[src/rtl/pipelined_cla_adder_pkg.sv]
// pipelined_cla_adder shared package
// op encodings, default segment width, carry-in helper
package pipelined_cla_pkg;

  localparam logic [1:0] OP_ADD  = 2'b00;
  localparam logic [1:0] OP_SUB  = 2'b01;
  localparam logic [1:0] OP_ADDC = 2'b10;
  localparam logic [1:0] OP_SUBB = 2'b11;

  localparam int SEG_W_DEF = 4;

  // SUBB inverts the borrow so cin=1 takes one more away
  function automatic logic eff_c0(
    input logic [1:0] op,
    input logic       cin
  );
    logic c;
    unique case (op)
      OP_ADD:  c = 1'b0;
      OP_SUB:  c = 1'b1;
      OP_ADDC: c = cin;
      OP_SUBB: c = ~cin;
    endcase
    return c;
  endfunction

  function automatic logic is_sub(input logic [1:0] op);
    return (op == OP_SUB) || (op == OP_SUBB);
  endfunction

endpackage

[src/rtl/pipelined_cla_adder_if.sv]
// pipelined_cla_adder operand/result bus
// master drives operands and consumes results
interface pipelined_cla_adder_if #(
  parameter int WIDTH = 16
);

  logic             in_valid;
  logic             in_ready;
  logic [WIDTH-1:0] a;
  logic [WIDTH-1:0] b;
  logic [1:0]       op;
  logic             cin;
  logic             out_valid;
  logic             out_ready;
  logic [WIDTH-1:0] sum;
  logic             cout;
  logic             ovf;
  logic             zero;

  modport master (
    output in_valid, a, b, op, cin, out_ready,
    input  in_ready, out_valid, sum, cout, ovf, zero
  );

  modport slave (
    input  in_valid, a, b, op, cin, out_ready,
    output in_ready, out_valid, sum, cout, ovf, zero
  );

endinterface

[src/rtl/pipelined_cla_adder_segment.sv]
// cla_segment: combinational SEG_W-bit lookahead slice
// carries are flat sum-of-products, no ripple chain
module cla_segment #(
  parameter int SEG_W = 4
) (
  input  logic [SEG_W-1:0] a,
  input  logic [SEG_W-1:0] b_eff,
  input  logic             c_in,
  output logic [SEG_W-1:0] s,
  output logic             c_out,
  output logic             c_msb_in
);

  logic [SEG_W-1:0] p;
  logic [SEG_W-1:0] g;
  logic [SEG_W:0]   c;
  logic             t;
  logic             pp;

  assign p = a ^ b_eff;
  assign g = a & b_eff;

  // c[i+1] = g[i] | p[i]g[i-1] | ... | p[i..0]c_in
  always_comb begin
    c    = '0;
    t    = 1'b0;
    pp   = 1'b0;
    c[0] = c_in;
    for (int i = 0; i < SEG_W; i++) begin
      t  = g[i];
      pp = p[i];
      for (int j = i - 1; j >= 0; j--) begin
        t  = t | (pp & g[j]);
        pp = pp & p[j];
      end
      c[i+1] = t | (pp & c_in);
    end
  end

  assign s        = p ^ c[SEG_W-1:0];
  assign c_out    = c[SEG_W];
  assign c_msb_in = c[SEG_W-1];

endmodule

[src/rtl/pipelined_cla_adder.sv]
// pipelined_cla_adder: one lookahead segment per stage
// skew/de-skew ranks, registered carries, global stall
module pipelined_cla_adder
  import pipelined_cla_pkg::*;
#(
  parameter int WIDTH = 16,
  parameter int SEG_W = SEG_W_DEF
) (
  input logic clk,
  input logic rst_n,
  pipelined_cla_adder_if.slave bus
);

  localparam int NSEG = WIDTH / SEG_W;

  logic adv;

  // rank k feeds segment k
  logic             rv [NSEG];
  logic [WIDTH-1:0] ra [NSEG];
  logic [WIDTH-1:0] rb [NSEG];
  logic             rc [NSEG];
  logic [WIDTH-1:0] rs [NSEG];

  logic [SEG_W-1:0] seg_s  [NSEG];
  logic             seg_co [NSEG];
  logic             seg_cm [NSEG];
  logic [WIDTH-1:0] s_nxt  [NSEG];

  assign adv          = !bus.out_valid || bus.out_ready;
  assign bus.in_ready = adv;

  for (genvar k = 0; k < NSEG; k++) begin : g_seg
    localparam logic [WIDTH-1:0] MSK =
      {{(WIDTH-SEG_W){1'b0}}, {SEG_W{1'b1}}} << (k * SEG_W);

    cla_segment #(
      .SEG_W(SEG_W)
    ) u_seg (
      .a       (ra[k][k*SEG_W +: SEG_W]),
      .b_eff   (rb[k][k*SEG_W +: SEG_W]),
      .c_in    (rc[k]),
      .s       (seg_s[k]),
      .c_out   (seg_co[k]),
      .c_msb_in(seg_cm[k])
    );

    assign s_nxt[k] = (rs[k] & ~MSK)
                    | ({{(WIDTH-SEG_W){1'b0}}, seg_s[k]}
                       << (k * SEG_W));
  end

  // shift every rank by one on advance, hold otherwise
  always_ff @(posedge clk or negedge rst_n) begin
    if (!rst_n) begin
      for (int k = 0; k < NSEG; k++) begin
        rv[k] <= 1'b0;
        ra[k] <= '0;
        rb[k] <= '0;
        rc[k] <= 1'b0;
        rs[k] <= '0;
      end
      bus.out_valid <= 1'b0;
      bus.sum       <= '0;
      bus.cout      <= 1'b0;
      bus.ovf       <= 1'b0;
      bus.zero      <= 1'b0;
    end else if (adv) begin
      rv[0] <= bus.in_valid;
      ra[0] <= bus.a;
      rb[0] <= is_sub(bus.op) ? ~bus.b : bus.b;
      rc[0] <= eff_c0(bus.op, bus.cin);
      rs[0] <= '0;
      for (int k = 1; k < NSEG; k++) begin
        rv[k] <= rv[k-1];
        ra[k] <= ra[k-1];
        rb[k] <= rb[k-1];
        rc[k] <= seg_co[k-1];
        rs[k] <= s_nxt[k-1];
      end
      bus.out_valid <= rv[NSEG-1];
      if (rv[NSEG-1]) begin
        bus.sum  <= s_nxt[NSEG-1];
        bus.cout <= seg_co[NSEG-1];
        bus.ovf  <= seg_co[NSEG-1] ^ seg_cm[NSEG-1];
        bus.zero <= (s_nxt[NSEG-1] == '0);
      end
    end
  end

endmodule

[src/flat_wrapper.sv]
// flat-port wrapper written by rule: the top's interface ports become plain ports
module pipelined_cla_adder_flat import pipelined_cla_pkg::*;
#(
  parameter int WIDTH = 16,
  parameter int SEG_W = SEG_W_DEF
)
  (clk, rst_n, bus_in_valid, bus_a, bus_b, bus_op, bus_cin, bus_out_ready, bus_in_ready, bus_out_valid, bus_sum, bus_cout, bus_ovf, bus_zero);
  pipelined_cla_adder_if #(.WIDTH(WIDTH)) bus_i ();
  input logic clk;
  input logic rst_n;
  input wire logic [$bits(bus_i.in_valid)-1:0] bus_in_valid;
  input wire logic [$bits(bus_i.a)-1:0] bus_a;
  input wire logic [$bits(bus_i.b)-1:0] bus_b;
  input wire logic [$bits(bus_i.op)-1:0] bus_op;
  input wire logic [$bits(bus_i.cin)-1:0] bus_cin;
  input wire logic [$bits(bus_i.out_ready)-1:0] bus_out_ready;
  output wire logic [$bits(bus_i.in_ready)-1:0] bus_in_ready;
  output wire logic [$bits(bus_i.out_valid)-1:0] bus_out_valid;
  output wire logic [$bits(bus_i.sum)-1:0] bus_sum;
  output wire logic [$bits(bus_i.cout)-1:0] bus_cout;
  output wire logic [$bits(bus_i.ovf)-1:0] bus_ovf;
  output wire logic [$bits(bus_i.zero)-1:0] bus_zero;
  assign bus_i.in_valid = bus_in_valid;
  assign bus_i.a = bus_a;
  assign bus_i.b = bus_b;
  assign bus_i.op = bus_op;
  assign bus_i.cin = bus_cin;
  assign bus_i.out_ready = bus_out_ready;
  assign bus_in_ready = bus_i.in_ready;
  assign bus_out_valid = bus_i.out_valid;
  assign bus_sum = bus_i.sum;
  assign bus_cout = bus_i.cout;
  assign bus_ovf = bus_i.ovf;
  assign bus_zero = bus_i.zero;
  pipelined_cla_adder #(.WIDTH(WIDTH), .SEG_W(SEG_W)) u_core (.clk(clk), .rst_n(rst_n), .bus(bus_i));
endmodule
[config.mk]
export PLATFORM = asap7
export DESIGN_NAME = pipelined_cla_adder_flat
export DESIGN_NICKNAME = d
export VERILOG_FILES = /design/src/rtl/pipelined_cla_adder_pkg.sv /design/src/rtl/pipelined_cla_adder_if.sv /design/src/rtl/pipelined_cla_adder_segment.sv /design/src/rtl/pipelined_cla_adder.sv /design/src/flat_wrapper.sv
export SDC_FILE = /design/constraint.sdc
export NUM_CORES = 1
export LEC_CHECK = 0
export BUFFER_PORTS_ARGS = -buffer_cell BUFx2_ASAP7_75t_R
export CAP_MARGIN = 0
export CORE_MARGIN = 2
export CORE_UTILIZATION = 45
export CORNER = WC
export DETAILED_ROUTE_END_ITERATION = 6
export SLEW_MARGIN = 20
export SYNTH_ARGS = -nofsm -noshare
export SYNTH_HDL_FRONTEND = slang
export SYNTH_SLANG_ARGS = --single-unit
export TNS_END_PERCENT = 20
[constraint.sdc]
# times in ps, capacitances in fF
create_clock -name clk -period 530 [get_ports clk]
set_input_delay 26.5 -clock clk [delete_from_list [all_inputs] [get_ports clk]]
set_output_delay 26.5 -clock clk [all_outputs]
set_load 2 [all_outputs]
==> summary.txt, run 1 <==
Clk Tree Root Cell: BUFx4
DIE AREA: 327.6 um^2
Post-route setup TNS: 0 ps
Register area: 50.04 um^2
Gpl congestion: 0.5233
CTS Sinks: 132
Worst Hold Class: in -> reg
Slowest library cell on the worst path: DFFASRHQNx1
Final worst path period share: 0.8762
Switch share: 0.3188
Relative slew slack: 0.2996
Int Power: 750.0 uW
Comb pwr share: 0.371
Commonest non-fill, non-tap cell in the layout: BUFx2
Syn-to-layout area delta: 26.85%
Vert. Die Dim: 18.10 um
Wire length per cell: 1.590 um
Top cells by area, synth: DFFASRHQNx1 56%, AOI21x1 8.3%, AND2x2 6.8%, AO21x1 3.9%, NOR2x1 3.4%
Power Density: 9714 nW/um^2
Share of layout cells above drive strength 1: 0.4051
Crit end category: output pin
Fmax: 2153 MHz
Via density: 5.807
Unrepaired setup endpoints after global routing: no
Hold Violations, Final: 0
Hold path startpoint: bus_a[8]
Maxcap violations: 0
Syn_area_per_cell: 0.1682 um^2
Clock skew: 9.281 ps
Min cycle time layout: 464.4 ps
Syn. warnings: 1
GRT Resource Usage Total: 0.05866
Die Span X: 18.10 um
Lkg Pwr: 1021 nW
Dpl hpwl: 984.3 um
CP Launch Type: register
Worst path arrival time: 438 ps
Netlist cell types: 25
CP startpoint: u_core.bus.out_valid
Clock power frac: 0.218
Post-detailed-route count of antenna-violating nets: 0
Global route overflow: 0
Status: completed
Worst slew pin tran: 224.1 ps
DRT Pass-1 Iters: 2
Global-route wire length before repair: 2525 um
Share of the synthesized area in the top cell type: 0.5592
Maximum VDD drop: 3275 uV
TritonCTS clock tree: built
Critical-path cell list: NOR2x2, INVx11, BUFx2
Largest net degree at the start of global routing: 88
Vias: 5,366
Initial detailed-routing violation count: 161
Top cell type by total area after synthesis: DFFASRHQNx1
Pins Over Slew Limit: 0
Total wire length: 1469 um
Non-filler cells, final: 924
IO Port Bufs: 59
Worst-path clk slew: 21 ps
Worst reg2reg path startpoint: u_core.bus.out_valid
CTS HTree Levels: 4
Critical Path Fanout Max: 90
Fillers: 987
Starting Density: 0.4628
# placed instances: 804
Most frequent cells in the layout: 153 x BUFx2, 132 x DFFASRHQNx1, 132 x TIEHIx1, 70 x AND2x2, 64 x AOI21x1
Gate Count Post-Synth: 532
Total Nets Final: 860
Util after Layout: 0.5871
Row cnt: 51
Slowest stage delay, CP: 106 ps
Sw power: 351.5 uW
Register area share after synthesis: 0.5592
Reg power frac: 0.411
Ant diodes: 0
CTS max path bufs: 2
Netlist Area Pre-Place: 89.48 um^2
Area of the core: 193.3 um^2
Worst-Skew Late Latency: 124 ps
Area taken by multi-input logic gates: 35.34 um^2
#FFs+latches synth: 132
CTS Buf Count: 17
Worst endpoint required time: 503 ps
DRC: 0
I/O pins: 60
Number of global-route vias before repair: 5,210
Total Power: 1.103 mW
Final setup viols: 0
Kind of critical path: reg -> out
[synthesized netlist by cell type]
| cell type | n |
|---|---|
| AND2x2 | 70 |
| AND4x1 | 2 |
| AND5x1 | 2 |
| AO21x1 | 40 |
| AO31x2 | 1 |
| AOI21x1 | 64 |
| BUFx2 | 24 |
| BUFx3 | 5 |
| DFFASRHQNx1 | 132 |
| FAx1 | 10 |
| INVx1 | 41 |
| INVx3 | 1 |
| MAJx2 | 10 |
| NAND2x1 | 28 |
| NOR2x1 | 35 |
| NOR2x2 | 2 |
| OA211x2 | 1 |
| OA21x2 | 27 |
| OA221x2 | 1 |
| OA22x2 | 1 |
| OAI21x1 | 3 |
| OR2x2 | 2 |
| TIEHIx1 | 1 |
| XNOR2x2 | 12 |
| XOR2x2 | 17 |
[worst paths after layout]
path	endpoint	slack [ps]	depth (start not counted)
worst max-delay path	bus_in_ready	66	3
worst min-delay path	u_core.ra[56]	11	5
worst max register to register	u_core.ra[52]	95	6
worst min register to register	u_core.ra[31]	74	1
max in group asynchronous	u_core.ra[47]	403	6
min in group asynchronous	u_core.ra[54]	24	6
[flip-flops by register name, indices dropped and copies added (netlist names)]
signal,cells
u_core.rc,4
u_core.bus.cout,1
u_core.ra,40
u_core.rs,24
u_core.bus.sum,16
u_core.rb,40
u_core.rv,4
u_core.bus.ovf,1
u_core.bus.out_valid,1
u_core.bus.zero,1
[cells by family (layout without fill, tap and decap cells)]
group | count (synthesis) | count (layout) | share of synthesized area
XOR/XNOR | 29 | 29 | 0.05198
buffers and inverters | 71 | 230 | 0.04530
flip-flops | 132 | 132 | 0.5592
AO/OA/AOI/OAI | 138 | 138 | 0.1654
AND/OR/NAND/NOR | 141 | 141 | 0.1401
adder cells (fa/ha/maj) | 20 | 20 | 0.03748
other | 1 | 132 | 0.0004888
[repair_timing]
item,in CTS,in global routing
setup buffers,0,0
hold buffers,89,2
endpoints found under the hold margin,124,7
setup endpoints to repair,0,1
[cell type report]
class	count	share of cell area
Tap cell	102	0.02620
Sequential cell	132	0.4408
Inverter	42	0.01747
Clock buffer	29	0.04624
Clock inverter	1	0.0006423
Timing Repair Buffer	158	0.1064
Multi-Input combinational cell	328	0.3114
Tie cell	132	0.05087
[power by group through the flow]
stage / Combinational, mW / Clock (mW) / Sequential [mW]
floorplan: 0.348 / 0 / 0.446
finish: 0.410 / 0.240 / 0.453
global route: 0.437 / 0.251 / 0.461
CTS: 0.414 / 0.243 / 0.455
detailed placement: 0.398 / 0 / 0.459
global placement: 0.393 / 0 / 0.457
[per-stage QoR]
stage	worst slack, ps	area (um^2)	hold slack, ps
after CTS	22.95	113.4	3.158
final	65.60	113.5	10.99
after global routing	53.45	113.5	4.659
after floorplan	115.8	95.21	-1.748
after global placement	101.4	101.5	62.60
after detailed placement	97.84	101.5	63.07
[worst max-delay path, delay by kind of cell, from the launching register on]
kind | cells | cell delay [ps]
buffers and inverters | 2 | 121
DFF | 1 | 106
and+or+nand+nor | 1 | 58
[routing by layer]
metal / track usage / vias up / wire (um)
M1: - / 2102 / -
M4: 0.02584 / 38 / 99
M3: 0.1113 / 166 / 700
M7: 0 / - / 0
M5: 0.01843 / 0 / 46
M6: 0 / 0 / 0
M2: 0.1336 / 3060 / 623
(Power assumes the default switching activity.)
==> inputs of run 2 (changes only) <==
--- a/config.mk
+++ b/config.mk
@@ -11,6 +11,7 @@
 export CORE_UTILIZATION = 45
 export CORNER = WC
 export DETAILED_ROUTE_END_ITERATION = 6
+export RECOVER_POWER = 100
 export SLEW_MARGIN = 20
 export SYNTH_ARGS = -nofsm -noshare
 export SYNTH_HDL_FRONTEND = slang
==> run 2 against run 1 <==
Against the previous run:
- the flow now finishes with violations (max-slew violations)
- critical path depth is 2 higher
- clock power hardly changed
- cell count stayed put
- via count hardly changed
- die area stayed put
- global-route usage stayed put
- non-clock buffer count stayed put
- critical path type is now reg -> reg
==> summary.txt, run 2 (synthesis results as in run 1) <==
Status: finished with violations (was completed)
Failing checks: max-slew violations
Gpl congestion: 0.5233 (unchanged)
TritonCTS clock tree: built (unchanged)
CTS HTree Levels: 4 (unchanged)
Fmax: 2119 MHz (was 2153 MHz)
Total wire length: 1467 um (was 1469 um)
GRT Resource Usage Total: 0.05866 (unchanged)
Number of global-route vias before repair: 5,210 (unchanged)
Slowest stage delay, CP: 112 ps (was 106 ps)
Worst endpoint required time: 618 ps (was 503 ps)
Via density: 5.802 (was 5.807)
CTS Buf Count: 17 (unchanged)
Worst path arrival time: 560 ps (was 438 ps)
Lkg Pwr: 1006 nW (was 1021 nW)
Hold Violations, Final: 0 (unchanged)
Worst flop-to-flop path endpoint: u_core.ra[51] (was u_core.ra[52])
R2R cell count: 5 (was 6)
Worst-Skew Late Latency: 124 ps (about the same)
DRT Pass-1 Iters: 2 (unchanged)
Util after Layout: 0.5839 (was 0.5871)
Die Span X: 18.10 um (unchanged)
Global-route wire length before repair: 2525 um (unchanged)
Pins Over Slew Limit: 88 (was 0)
Final worst path period share: 0.8905 (was 0.8762)
I/O pins: 60 (unchanged)
Most numerous cell on the critical path: BUFx2
Initial detailed-routing violation count: 171 (was 161)
Post-route setup TNS: 0 ps (unchanged)
Biggest regs: u_core.ra (40), u_core.rb (40), u_core.rs (24) (unchanged)
Total Nets Final: 860 (unchanged)
Power Density: 9734 nW/um^2 (was 9714 nW/um^2)
CTS Sinks: 132 (unchanged)
Commonest non-fill, non-tap cell in the layout: BUFx2 (unchanged)
WHS Path Cells: 5 (unchanged)
Critical-path cell list: NOR2x2, INVx11, BUFx2, AO21x1, BUFx2 (was NOR2x2, INVx11, BUFx2)
R2r setup slk: 58 ps (was 95 ps)
Worst reg2reg path startpoint: u_core.bus.out_valid (unchanged)
Syn-to-layout area delta: 26.17% (was 26.85%)
Non-filler cells, final: 924 (unchanged)
Slowest library cell on the worst path: BUFx2 (was DFFASRHQNx1)
Setup bufs post-CTS: 0 (unchanged)
Vert. Die Dim: 18.10 um (unchanged)
M2 Routed Length: 623 um (unchanged)
# placed instances: 804 (unchanged)
M4 wire length: 99 um (unchanged)
Worst Hold Class: in -> reg (unchanged)
Hold Path End: u_core.ra[57] (was u_core.ra[56])
Dpl hpwl: 984.3 um (unchanged)
Area of the core: 193.3 um^2 (unchanged)
Unrepaired setup endpoints after global routing: no (unchanged)
DIE AREA: 327.6 um^2 (unchanged)
Setup WS pre-CTS: 97.84 ps (unchanged)
Row cnt: 51 (unchanged)
Post-detailed-route count of antenna-violating nets: 0 (unchanged)
Maxcap violations: 0 (unchanged)
Clock skew: 9.270 ps (was 9.281 ps)
Clk Tree Root Cell: BUFx4 (unchanged)
Post-Layout Inst Area: 112.9 um^2 (was 113.5 um^2)
Starting Density: 0.4628 (unchanged)
CP Launch Type: register (unchanged)
Final worst slack: 58.03 ps (was 65.60 ps)
Maximum VDD drop: 3280 uV (was 3275 uV)
Final setup viols: 0 (unchanged)
CTS max path bufs: 2 (unchanged)
Min cycle time layout: 472.0 ps (was 464.4 ps)
Wire length per cell: 1.588 um (was 1.590 um)
Fillers: 997 (was 987)
Global route overflow: 0 (unchanged)
Share of layout cells above drive strength 1: 0.4039 (was 0.4051)
DR WL M3: 697 um (was 700 um)
Placement-stage cell area: 101.5 um^2 (unchanged)
Kind of critical path: reg -> reg (was reg -> out)
Ant diodes: 0 (unchanged)
Vias: 5,361 (was 5,366)
Largest net degree at the start of global routing: 88 (unchanged)
Relative slew slack: -0.8831 (was 0.2996)
Worst-path clk slew: 21 ps (about the same)
Hold path startpoint: bus_a[9] (was bus_a[8])
DRC: 0 (unchanged)
IO Port Bufs: 59 (unchanged)
Crit end category: register (was output pin)
Most frequent cells in the layout: 161 x BUFx2, 132 x DFFASRHQNx1, 132 x TIEHIx1, 70 x AND2x2, 64 x AOI21x1 (was 153 x BUFx2, 132 x DFFASRHQNx1, 132 x TIEHIx1, 70 x AND2x2, 64 x AOI21x1)
Critical Path Fanout Max: 90 (unchanged)
Worst slew pin tran: 602.6 ps (was 224.1 ps)
-- run 2: changes by cell type in the layout (fill, tap and decap cells not counted) --
cell,delta
BUFx2,+8
BUFx6f,-6
NOR2x2,-1
BUFx8,-1
BUFx3,-1
NOR2x1,+1
-- run 2: metal layers --
metal,GRT usage,part of all wire
M2,0.1336,0.42
M3,0.1113,0.48
M4,0.02584,0.067
M5,0.01843,0.031
M6,0,0
M7,0,0
-- run 2: what timing repair did --
action / CTS / global route
hold buffers: 89 / 2
hold endpoints to repair: 124 / 7
setup endpoints to repair: 0 / 1
-- run 2: critical path, delay by kind of cell (launching register included) --
family / cells / cell delay [ps]
flip-flops: 1 / 99
buffers and inverters: 3 / 196
AO/OA/AOI/OAI: 1 / 49
AND/OR/NAND/NOR: 1 / 52
-- run 2: final cells by class --
| class | instances | area (um^2) | share of cell area |
|---|---|---|---|
| Sequential cell | 132 | 50.04 | 0.4432 |
| Multi-Input combinational cell | 328 | 35.28 | 0.3125 |
| Timing Repair Buffer | 158 | 11.52 | 0.1020 |
| Tie cell | 132 | 5.774 | 0.05114 |
| Clock buffer | 29 | 5.249 | 0.04649 |
| Tap cell | 102 | 2.974 | 0.02635 |
| Inverter | 42 | 1.983 | 0.01756 |
| Clock inverter | 1 | 0.07290 | 0.0006457 |
-- run 2: how the worst max path moves through the flow --
stage,from,to,slack [ps],depth (start not counted)
after floorplan,u_core.ra[48],u_core.rs[35],116,7
after global placement,u_core.ra[48],u_core.rs[35],101,7
after detailed placement,u_core.ra[48],u_core.rs[35],98,7
after CTS,u_core.bus.out_valid,bus_in_ready,23,4
after global routing,u_core.bus.out_valid,u_core.ra[52],45,6
final,u_core.bus.out_valid,u_core.ra[51],58,5
-- run 2: stage by stage --
step	hold slack [ps]	total power, mW
final	10.96	1.099
after global routing	4.659	1.146
after CTS	3.158	1.112
after detailed placement	63.07	0.8569
after global placement	62.60	0.8507
after floorplan	-1.748	0.7936
-- run 2: where the power goes --
part / switching, mW / total, mW / internal, mW
combinational: 0.190 / 0.406 / 0.215
clock: 0.0831 / 0.240 / 0.157
sequential: 0.0770 / 0.453 / 0.376
==> inputs of run 3 (changes only) <==
==> constraint.sdc (replaced) <==
# times in ps, capacitances in fF
create_clock -name clk -period 530 [get_ports clk]
set_input_delay 106 -clock clk [delete_from_list [all_inputs] [get_ports clk]]
set_output_delay 106 -clock clk [all_outputs]
set_load 2 [all_outputs]
==> run 3 against run 2 <==
Against the previous run:
- combinational power fell by 4%
- highest routed layer unchanged
- setup slack got worse by 27 ps
- the run still ends with max-slew violations unresolved
- non-clock buffer count fell by 88
- global-route usage fell by 0.40 points
- largest cell class unchanged
- critical path depth fell by 2
- largest power group unchanged
- core utilization fell by 3.3 points
- register-to-register slack improved by 25 ps
==> summary.txt, run 3 (synthesis results as in run 1) <==
Status: finished with violations (unchanged)
Failing checks: max-slew violations (unchanged)
CP startpoint: u_core.bus.out_valid (unchanged)
Dpl hpwl: 978.9 um (was 984.3 um)
CTS resizes: 0
CTS Sinks: 132 (unchanged)
Wire length per cell: 1.650 um (was 1.588 um)
Min cycle time layout: 498.8 ps (was 472.0 ps)
DIE AREA: 327.6 um^2 (unchanged)
Register area: 50.04 um^2 (unchanged)
TritonCTS clock tree: built (unchanged)
Area taken by multi-input logic gates: 35.28 um^2 (unchanged)
Total Power: 1.080 mW (was 1.099 mW)
Kind of critical path: reg -> out (was reg -> reg)
Post-route setup TNS: 0 ps (unchanged)
Worst endpoint required time: 424 ps (was 618 ps)
Most frequent cells in the layout: 132 x DFFASRHQNx1, 132 x TIEHIx1, 71 x BUFx2, 70 x AND2x2, 64 x AOI21x1 (was 161 x BUFx2, 132 x DFFASRHQNx1, 132 x TIEHIx1, 70 x AND2x2, 64 x AOI21x1)
Die Span X: 18.10 um (unchanged)
DRT Pass-1 Iters: 3 (was 2)
Util after Layout: 0.5508 (was 0.5839)
Lkg Pwr: 921.2 nW (was 1006 nW)
Pins Over Slew Limit: 79 (was 88)
Clock skew: 7.984 ps (was 9.270 ps)
CTS Buf Count: 17 (unchanged)
Worst-path clk slew: 22 ps (was 21 ps)
Power Density: 10,140 nW/um^2 (was 9734 nW/um^2)
Global route overflow: 0 (unchanged)
Ant diodes: 0 (unchanged)
Non-filler cells, final: 838 (was 924)
Critical path destination: bus_in_ready (was u_core.ra[51])
Hold Violations, Final: 0 (unchanged)
Unrepaired setup endpoints after global routing: no (unchanged)
Vert. Die Dim: 18.10 um (unchanged)
Final setup viols: 0 (unchanged)
CTS HTree Levels: 4 (unchanged)
Share of layout cells above drive strength 1: 0.3342 (was 0.4039)
Hold path startpoint: bus_a[4] (was bus_a[9])
Via density: 5.958 (was 5.802)
Worst-Skew Late Latency: 122 ps (was 124 ps)
Post-detailed-route count of antenna-violating nets: 0 (unchanged)
I/O pins: 60 (unchanged)
Critical Path Fanout Max: 58 (was 90)
Worst path arrival time: 393 ps (was 560 ps)
Maxcap violations: 0 (unchanged)
Final worst path period share: 0.9412 (was 0.8905)
Worst flop-to-flop path endpoint: u_core.rb[51] (was u_core.ra[51])
Worst slew pin tran: 544.6 ps (was 602.6 ps)
Largest net degree at the start of global routing: 79 (was 88)
DRC: 0 (unchanged)
Total wire length: 1383 um (was 1467 um)
R2R cell count: 5 (unchanged)
Initial detailed-routing violation count: 204 (was 171)
Global-route wire length before repair: 2339 um (was 2525 um)
Syn-to-layout area delta: 19.00% (was 26.17%)
Number of global-route vias before repair: 4,727 (was 5,210)
IO Port Bufs: 59 (unchanged)
Total Nets Final: 772 (was 860)
Maximum VDD drop: 2600 uV (was 3280 uV)
Fillers: 1,030 (was 997)
Row cnt: 51 (unchanged)
Vias: 4,993 (was 5,361)
Area of the core: 193.3 um^2 (unchanged)
Gpl congestion: 0.5303 (was 0.5233)
# placed instances: 805 (was 804)
GRT Resource Usage Total: 0.05463 (was 0.05866)
Crit end category: output pin (was register)
Starting Density: 0.4628 (unchanged)
CTS max path bufs: 2 (unchanged)
Worst reg2reg path startpoint: u_core.bus.out_valid (unchanged)
Worst Hold Class: in -> reg (unchanged)
Fmax: 2005 MHz (was 2119 MHz)
Relative slew slack: -0.7017 (was -0.8831)
CP Launch Type: register (unchanged)
Biggest regs: u_core.ra (40), u_core.rb (40), u_core.rs (24) (unchanged)
Clk Tree Root Cell: BUFx4 (unchanged)
R2r setup slk: 83 ps (was 58 ps)
run 3: through the flow:
stage / hold WS, ps / instance area, um^2 / setup slack [ps]
after floorplan: 77.75 / 95.21 / 115.8
after global placement: 81.30 / 101.5 / 92.14
after detailed placement: 82.57 / 101.5 / 85.84
after CTS: 6.982 / 106.8 / 21.07
after global routing: 3.967 / 106.5 / 11.52
final: 13.09 / 106.5 / 31.17
run 3: how the worst min path moves through the flow:
stage | to | slack, ps | depth (start not counted)
global route | u_core.ra[52] | 4 | 2
floorplan | u_core.bus.cout | 78 | 0
CTS | u_core.ra[61] | 7 | 1
global placement | u_core.rv[0] | 81 | 1
detailed placement | u_core.rs[2] | 83 | 1
finish | u_core.ra[52] | 13 | 2
run 3: layer usage:
layer / global-route usage / wire length [um] / vias up
M7: 0 / 0 / -
M6: 0 / 0 / 0
M5: 0.02028 / 46 / 0
M4: 0.02428 / 105 / 42
M3: 0.09556 / 635 / 180
M2: 0.1314 / 595 / 2843
M1: - / - / 1928
run 3: area by class of cell:
class                   count  area share
clock inverters             6    0.004245
inverters                  42     0.01862
repair buffers             70     0.04834
well taps                 102     0.02793
flip-flops and latches    132      0.4699
multi-input cells         328      0.3314
tie cells                 132     0.05422
clock buffers              26     0.04532
run 3: what timing repair did:
item / 4_1_cts / 5_1_grt
setup buffers: 0 / 0
hold buffers: 0 / 1
hold endpoints to repair: 0 / 5
run 3: worst max-delay path, stage by stage (launching register included):
cell and delay (ps):
DFFASRHQNx1 106, NOR2x2 49, INVx11 44, BUFx2 55
run 3: where the power goes:
| part | internal (mW) | switching, mW | total, mW |
|---|---|---|---|
| Sequential | 0.376 | 0.0767 | 0.453 |
| Clock | 0.148 | 0.0878 | 0.236 |
| Combinational | 0.204 | 0.186 | 0.391 |
